File: src/rtl/inst_buffer_pkg.sv
// Shared types and constants for the fetch-to-decode instruction buffer.
//   fetch_entry_t : one buffered instruction (pc, inst, prediction, fetch exceptions), 113 bits
//   DepthDefault  : default number of buffer entries
//   PcW/InstW/CauseW/ExcN : field widths
package inst_buffer_pkg;

    localparam int unsigned DepthDefault = 8;
    localparam int unsigned PcW          = 32;
    localparam int unsigned InstW        = 32;
    localparam int unsigned CauseW       = 7;
    localparam int unsigned ExcN         = 2;

    typedef struct packed {
        logic [PcW-1:0]                 pc;
        logic [InstW-1:0]               inst;
        logic                           pre_taken;
        logic [PcW-1:0]                 pre_addr;
        logic [ExcN-1:0]                is_exception;
        logic [ExcN-1:0][CauseW-1:0]    exception_cause;
    } fetch_entry_t;

endpackage

File: src/rtl/inst_buffer.sv
// Instruction buffer between fetch and decode: a circular FIFO of DEPTH entries that
// accepts up to two instructions per cycle and presents the two oldest to decode.
// Ports:
//   clk, rst_n              clock, asynchronous active-low reset
//   flush_i                 drop all entries (redirect); voids this cycle's handshakes
//   enq_valid_i, enq_*_i    per-slot fetch packet, slot 0 older
//   enq_ready_o             room for two entries this cycle
//   out_valid_o, out_*_o    two oldest entries, slot 0 oldest; data zero when invalid
//   out_ready_i             decode accepts slot n (slot 1 only together with slot 0)
module inst_buffer
    import inst_buffer_pkg::*;
#(
    parameter int unsigned DEPTH = DepthDefault
) (
    input  logic                                clk,
    input  logic                                rst_n,
    input  logic                                flush_i,
    input  logic [1:0]                          enq_valid_i,
    input  logic [1:0][PcW-1:0]                 enq_pc_i,
    input  logic [1:0][InstW-1:0]               enq_inst_i,
    input  logic [1:0][PcW-1:0]                 enq_pre_addr_i,
    input  logic [1:0]                          enq_pre_taken_i,
    input  logic [1:0][ExcN-1:0]                enq_is_exception_i,
    input  logic [1:0][ExcN-1:0][CauseW-1:0]    enq_exception_cause_i,
    output logic                                enq_ready_o,
    output logic [1:0]                          out_valid_o,
    output logic [1:0][PcW-1:0]                 out_pc_o,
    output logic [1:0][InstW-1:0]               out_inst_o,
    output logic [1:0][PcW-1:0]                 out_pre_addr_o,
    output logic [1:0]                          out_pre_taken_o,
    output logic [1:0][ExcN-1:0]                out_is_exception_o,
    output logic [1:0][ExcN-1:0][CauseW-1:0]    out_exception_cause_o,
    input  logic [1:0]                          out_ready_i
);

    localparam int unsigned PtrW = $clog2(DEPTH);
    localparam int unsigned CntW = PtrW + 1;

    logic [PtrW-1:0] head_q, head_d, tail_q, tail_d;
    logic [CntW-1:0] count_q, count_d;

    fetch_entry_t mem_q [DEPTH];
    fetch_entry_t enq_e [2];
    fetch_entry_t rd_e  [2];
    fetch_entry_t wdata0, wdata1;
    logic         we0, we1;
    logic [1:0]   n_enq, n_deq;

    // Pack per-slot inputs into entries.
    always_comb begin
        for (int s = 0; s < 2; s++) begin
            enq_e[s].pc              = enq_pc_i[s];
            enq_e[s].inst            = enq_inst_i[s];
            enq_e[s].pre_taken       = enq_pre_taken_i[s];
            enq_e[s].pre_addr        = enq_pre_addr_i[s];
            enq_e[s].is_exception    = enq_is_exception_i[s];
            enq_e[s].exception_cause = enq_exception_cause_i[s];
        end
    end

    // Handshakes and pointer/count next state.
    always_comb begin
        enq_ready_o    = (count_q <= CntW'(DEPTH - 2)) && !flush_i;
        out_valid_o[0] = (count_q >= CntW'(1)) && !flush_i;
        out_valid_o[1] = (count_q >= CntW'(2)) && !flush_i;

        n_deq = 2'd0;
        if (out_valid_o[0] && out_ready_i[0]) begin
            n_deq = (out_valid_o[1] && out_ready_i[1]) ? 2'd2 : 2'd1;
        end

        n_enq = 2'd0;
        if (enq_ready_o) begin
            n_enq = {1'b0, enq_valid_i[0]} + {1'b0, enq_valid_i[1]};
        end

        // Compaction: the first written entry is the oldest valid slot.
        we0    = enq_ready_o && (enq_valid_i != 2'b00);
        we1    = enq_ready_o && (enq_valid_i == 2'b11);
        wdata0 = enq_valid_i[0] ? enq_e[0] : enq_e[1];
        wdata1 = enq_e[1];

        if (flush_i) begin
            head_d  = '0;
            tail_d  = '0;
            count_d = '0;
        end else begin
            head_d  = head_q + PtrW'(n_deq);
            tail_d  = tail_q + PtrW'(n_enq);
            count_d = count_q + CntW'(n_enq) - CntW'(n_deq);
        end
    end

    always_ff @(posedge clk or negedge rst_n) begin
        if (!rst_n) begin
            head_q  <= '0;
            tail_q  <= '0;
            count_q <= '0;
        end else begin
            head_q  <= head_d;
            tail_q  <= tail_d;
            count_q <= count_d;
        end
    end

    // Storage is not reset; count_q gates every read.
    always_ff @(posedge clk) begin
        if (we0) begin
            mem_q[tail_q] <= wdata0;
        end
        if (we1) begin
            mem_q[tail_q + PtrW'(1)] <= wdata1;
        end
    end

    // Read the two oldest entries, zeroed when not valid.
    always_comb begin
        rd_e[0] = out_valid_o[0] ? mem_q[head_q] : '0;
        rd_e[1] = out_valid_o[1] ? mem_q[head_q + PtrW'(1)] : '0;
        for (int s = 0; s < 2; s++) begin
            out_pc_o[s]              = rd_e[s].pc;
            out_inst_o[s]            = rd_e[s].inst;
            out_pre_taken_o[s]       = rd_e[s].pre_taken;
            out_pre_addr_o[s]        = rd_e[s].pre_addr;
            out_is_exception_o[s]    = rd_e[s].is_exception;
            out_exception_cause_o[s] = rd_e[s].exception_cause;
        end
    end

endmodule

File: config.mk
export PLATFORM = asap7
export DESIGN_NAME = inst_buffer
export DESIGN_NICKNAME = d
export VERILOG_FILES = /design/src/rtl/inst_buffer_pkg.sv /design/src/rtl/inst_buffer.sv
export SDC_FILE = /design/constraint.sdc
export NUM_CORES = 2
export LEC_CHECK = 0
export BUFFER_PORTS_ARGS = -buffer_cell BUFx2_ASAP7_75t_R
export CAP_MARGIN = 20
export CORE_MARGIN = 3
export CORE_UTILIZATION = 47
export CORNER = TC
export DETAILED_ROUTE_END_ITERATION = 10
export GPL_TIMING_DRIVEN = 0
export PLACE_DENSITY = 0.74
export SYNTH_ARGS = -nofsm -noshare
export SYNTH_HDL_FRONTEND = slang
export SYNTH_SLANG_ARGS = --single-unit
File: constraint.sdc
# times in ps, capacitances in fF
create_clock -name clk -period 570 [get_ports clk]
set_input_delay 28.5 -clock clk [delete_from_list [all_inputs] [get_ports clk]]
set_output_delay 28.5 -clock clk [all_outputs]
set_load 0.5 [all_outputs]
==> results.toml <==
[status]
status = "finished with violations"
violations = "setup timing"

[clock_tree]
cts_tree = "built"
numCtsBuffers = 52
cts_max_level = 2
clk_path_buf_depth = 3
cts_sinks = 914
path_clk_slew_ps = 19
clock-root-buffer = "BUFx8"
clkLatencyLatePin_ps = 114

[sta]
worst_slew_pin_slew_ps = 178
slew_violations = 0
rsz0062_at_grt = "false"
relSlewSlack = 0.445
post-route-min-period_ps = 572
period_share = 1.00
max_freq_mhz = 1750
setup_ws_ps = -2.40
finalSetupViolations = 9
hold_slack_ps = 5.67
hold_viol_final = 0
fin_worst_skew_ps = 12.7

[floorplanning]
fp.dieW_um = 47.2
rows = 151
die_h_um = 47.2
coreArea_mm2 = 0.00168
ioPinCount = 462
start_util = 0.476
dieArea_mm2 = 0.00223

[synthesis]
synthCells = 6705
yosys.area.top_type = "DFFHQNx1"
synth_warnings = 1
netlist.area_leader.share = 0.330
synth_area_leaders = "DFFHQNx1 33%, AO21x1 15%, OA211x2 8.6%"
syn_area_um2 = 800
synth_seq_area_share = 0.334
ys_seq_elements = 914
avgSynthCellArea_um2 = 0.119
synth.distinct_cells = 36

[worst_setup_path]
start_kind = "flop"
critPathKind = "flop to flop"
critPathSlowestCell = "DFFASRHQNx1"
cp_num_buf_inv = 7
crit_family = "buffers and inverters"
cp-end-kind = "flop"
worstPathCellList = "OR3x1, AND5x1, BUFx6f, BUFx3, BUFx3, INVx1, FAx1, BUFx3, NAND2x1, BUFx3, BUFx2, AO21x1"
rr_startpoint = "count_q[1]$_DFF_PN0_"
slowest_delay_ps = 78
worstRegToRegCells = 12
cp_max_fo = 10
worstPathArrival_ps = 665
cp_common_cell = "BUFx3"
required_ps = 663
r2r_slack_ps = -2
reg2reg_to = "mem_q[7][93]$_DFFE_PP_"

[placed_design]
dp_slack_ps = -3.84
placed_cells = 7551
dpl_cell_area_um2 = 844
portBuffers = 459
place_hpwl_um = 23900
gp_congestion = 0.683

[power]
total_power_mw = 9.29
power_frac_clock = 0.168
power_leakage_nw = 869
switchingPower_mw = 3.31
combPwrFrac = 0.436
p_int_mw = 5.97
p_per_area_mw_per_mm2 = 10300
vdd_ir_drop_max_v = 0.00413
swShare = 0.357
seqPwrFrac = 0.396

[global_route]
grt_pass1_wl_um = 44800
overflow = 0
grt_max_degree = 25
grt_usage = 0.169
first_global_vias = 65700

[routing]
wl_m3_um = 14600
drt-initial-drc-count = 2637
drt-m2-wl_um = 9240
drc_errors = 0
wire_per_inst_um = 4.11
vias = 78000
viasPerCell = 9.56
ant_nets = 0
wl_m4_um = 7250
wirelength_um = 33500
drt-pass1-iter-count = 5

[final_layout]
final_area_um2 = 906
layout.area.seq_um2 = 267
finalNonFillerCells = 8151
fin_nets = 7969
antenna_cells = 0
multi_input_area_um2 = 441
synthToLayoutAreaGrowth_pct = 13.3
final_layout_size_suffix_gt1_frac = 0.373
fillCellCount = 8875

[min_path]
min_to = "mem_q[5][41]$_DFFE_PP_"
worstHoldStart = "enq_pre_addr_i[25]"
hp-class = "input port to flop"
min_path_cells = 5

[job]
cap_violations = 0
==> sequential cells by signal, indices dropped and copies added, names as in the netlist <==
signal   flops
count_q      4
head_q       3
mem_q      904
tail_q       3
==> routing by layer <==
layer | track usage | vias to the layer above | share of wire
M3 | 0.320 | 9637 | 0.44
M4 | 0.100 | 1521 | 0.22
M1 | - | 26200 | -
M7 | 0.00124 | - | 0.00081
M2 | 0.345 | 40400 | 0.28
M5 | 0.0664 | 127 | 0.067
M6 | 0.0000274 | 10 | 0.0034
==> power groups by stage <==
| stage | Combinational (mW) | Sequential (mW) | Clock (mW) |
|---|---|---|---|
| floorplan | 3.04 | 3.67 | 0 |
| global placement | 3.84 | 3.73 | 0 |
| detailed placement | 3.88 | 3.74 | 0 |
| CTS | 3.96 | 3.67 | 1.53 |
| global route | 4.16 | 3.71 | 1.59 |
| finish | 4.05 | 3.68 | 1.56 |
==> synthesized netlist by cell type <==
cell type and count:
OA222x2 55, OA211x2 587, XNOR2x2 6, BUFx3 54, AND2x2 237, OAI22x1 169
NOR2x1 56, OR2x2 99, AO222x2 18, DFFHQNx1 904, FAx1 4, AOI211x1 17
AND4x2 1, AO221x1 55, BUFx2 622, OAI21x1 61, AND3x1 99, AND4x1 6
AO21x1 1366, OA21x2 69, TIEHIx1 1, AND5x1 1, NOR3x1 1, NOR2x2 1
NAND2x1 233, AO22x1 507, AND3x4 4, INVx1 921, AO32x1 239, AO21x2 70
DFFASRHQNx1 10, AOI21x1 58, XOR2x2 1, OR3x1 162, OR4x1 1, BUFx6f 10
==> per-stage QoR <==
| stage | setup TNS, ps | utilization |
|---|---|---|
| floorplan | 0 | - |
| global placement | 0 | 0.503 |
| detailed placement | -31.2 | 0.503 |
| CTS | -257 | 0.539 |
| global route | 0 | 0.539 |
| finish | -10.1 | 0.539 |
==> logic make-up (layout without fill, tap and decap cells) <==
family,Yosys count,in the layout,share of synthesized area
adder cells (fa/ha/maj),4,4,0.00102
other,1,10,0.0000547
XOR/XNOR,7,7,0.00140
flip-flops,914,914,0.334
AND/OR/NAND/NOR,901,901,0.0995
AO/OA/AOI/OAI,3271,3271,0.449
buffers and inverters,1607,2666,0.115
==> placed cells by master, fill, tap and decap left out, types with 69 or more instances in the layout <==
cell and count:
AND2x2 236, AND3x1 99, AO21x1 1366, AO21x2 70, AO22x1 507, AO32x1 239
BUFx2 1557, BUFx3 86, DFFHQNx1 904, INVx1 920, NAND2x1 230, OA211x2 587
OA21x2 69, OAI22x1 169, OR2x2 99, OR3x1 162
==> worst min-delay path: stages <==
cell and delay [ps]:
BUFx2 15, AND2x2 17, AO21x1 28, AO22x1 26
AO21x1 18
==> what timing repair did <==
action                                 4_1_cts  5_1_grt
pin swaps                                    2        0
gates resized for setup                     18       16
endpoints found under the hold margin      924        0
setup buffers                                8        3
hold buffers                               495        0
setup endpoints to repair                  244      265
==> layout make-up <==
class,instances,area share
sequential,914,0.295
timing repair buffer,965,0.0780
buffer,685,0.0573
tap,378,0.0122
clock buffer,81,0.0241
clock inverter,14,0.00192
tie,10,0.000483
multi-input combinational,4183,0.486
inverter,921,0.0445
==> worst max path at each step <==
stage	from	endpoint	slack [ps]	depth (start not counted)
floorplan	count_q[0]$_DFF_PN0_	mem_q[3][100]$_DFFE_PP_	119	12
global placement	count_q[0]$_DFF_PN0_	mem_q[3][99]$_DFFE_PP_	0.9	12
detailed placement	count_q[0]$_DFF_PN0_	mem_q[3][99]$_DFFE_PP_	-4	12
CTS	head_q[1]$_DFF_PN0_	out_pc_o[36]	-13	8
global route	count_q[2]$_DFF_PN0_	mem_q[7][99]$_DFFE_PP_	0.3	14
finish	count_q[1]$_DFF_PN0_	mem_q[7][93]$_DFFE_PP_	-2	12
Note: power is estimated with default switching activity, not from simulation.
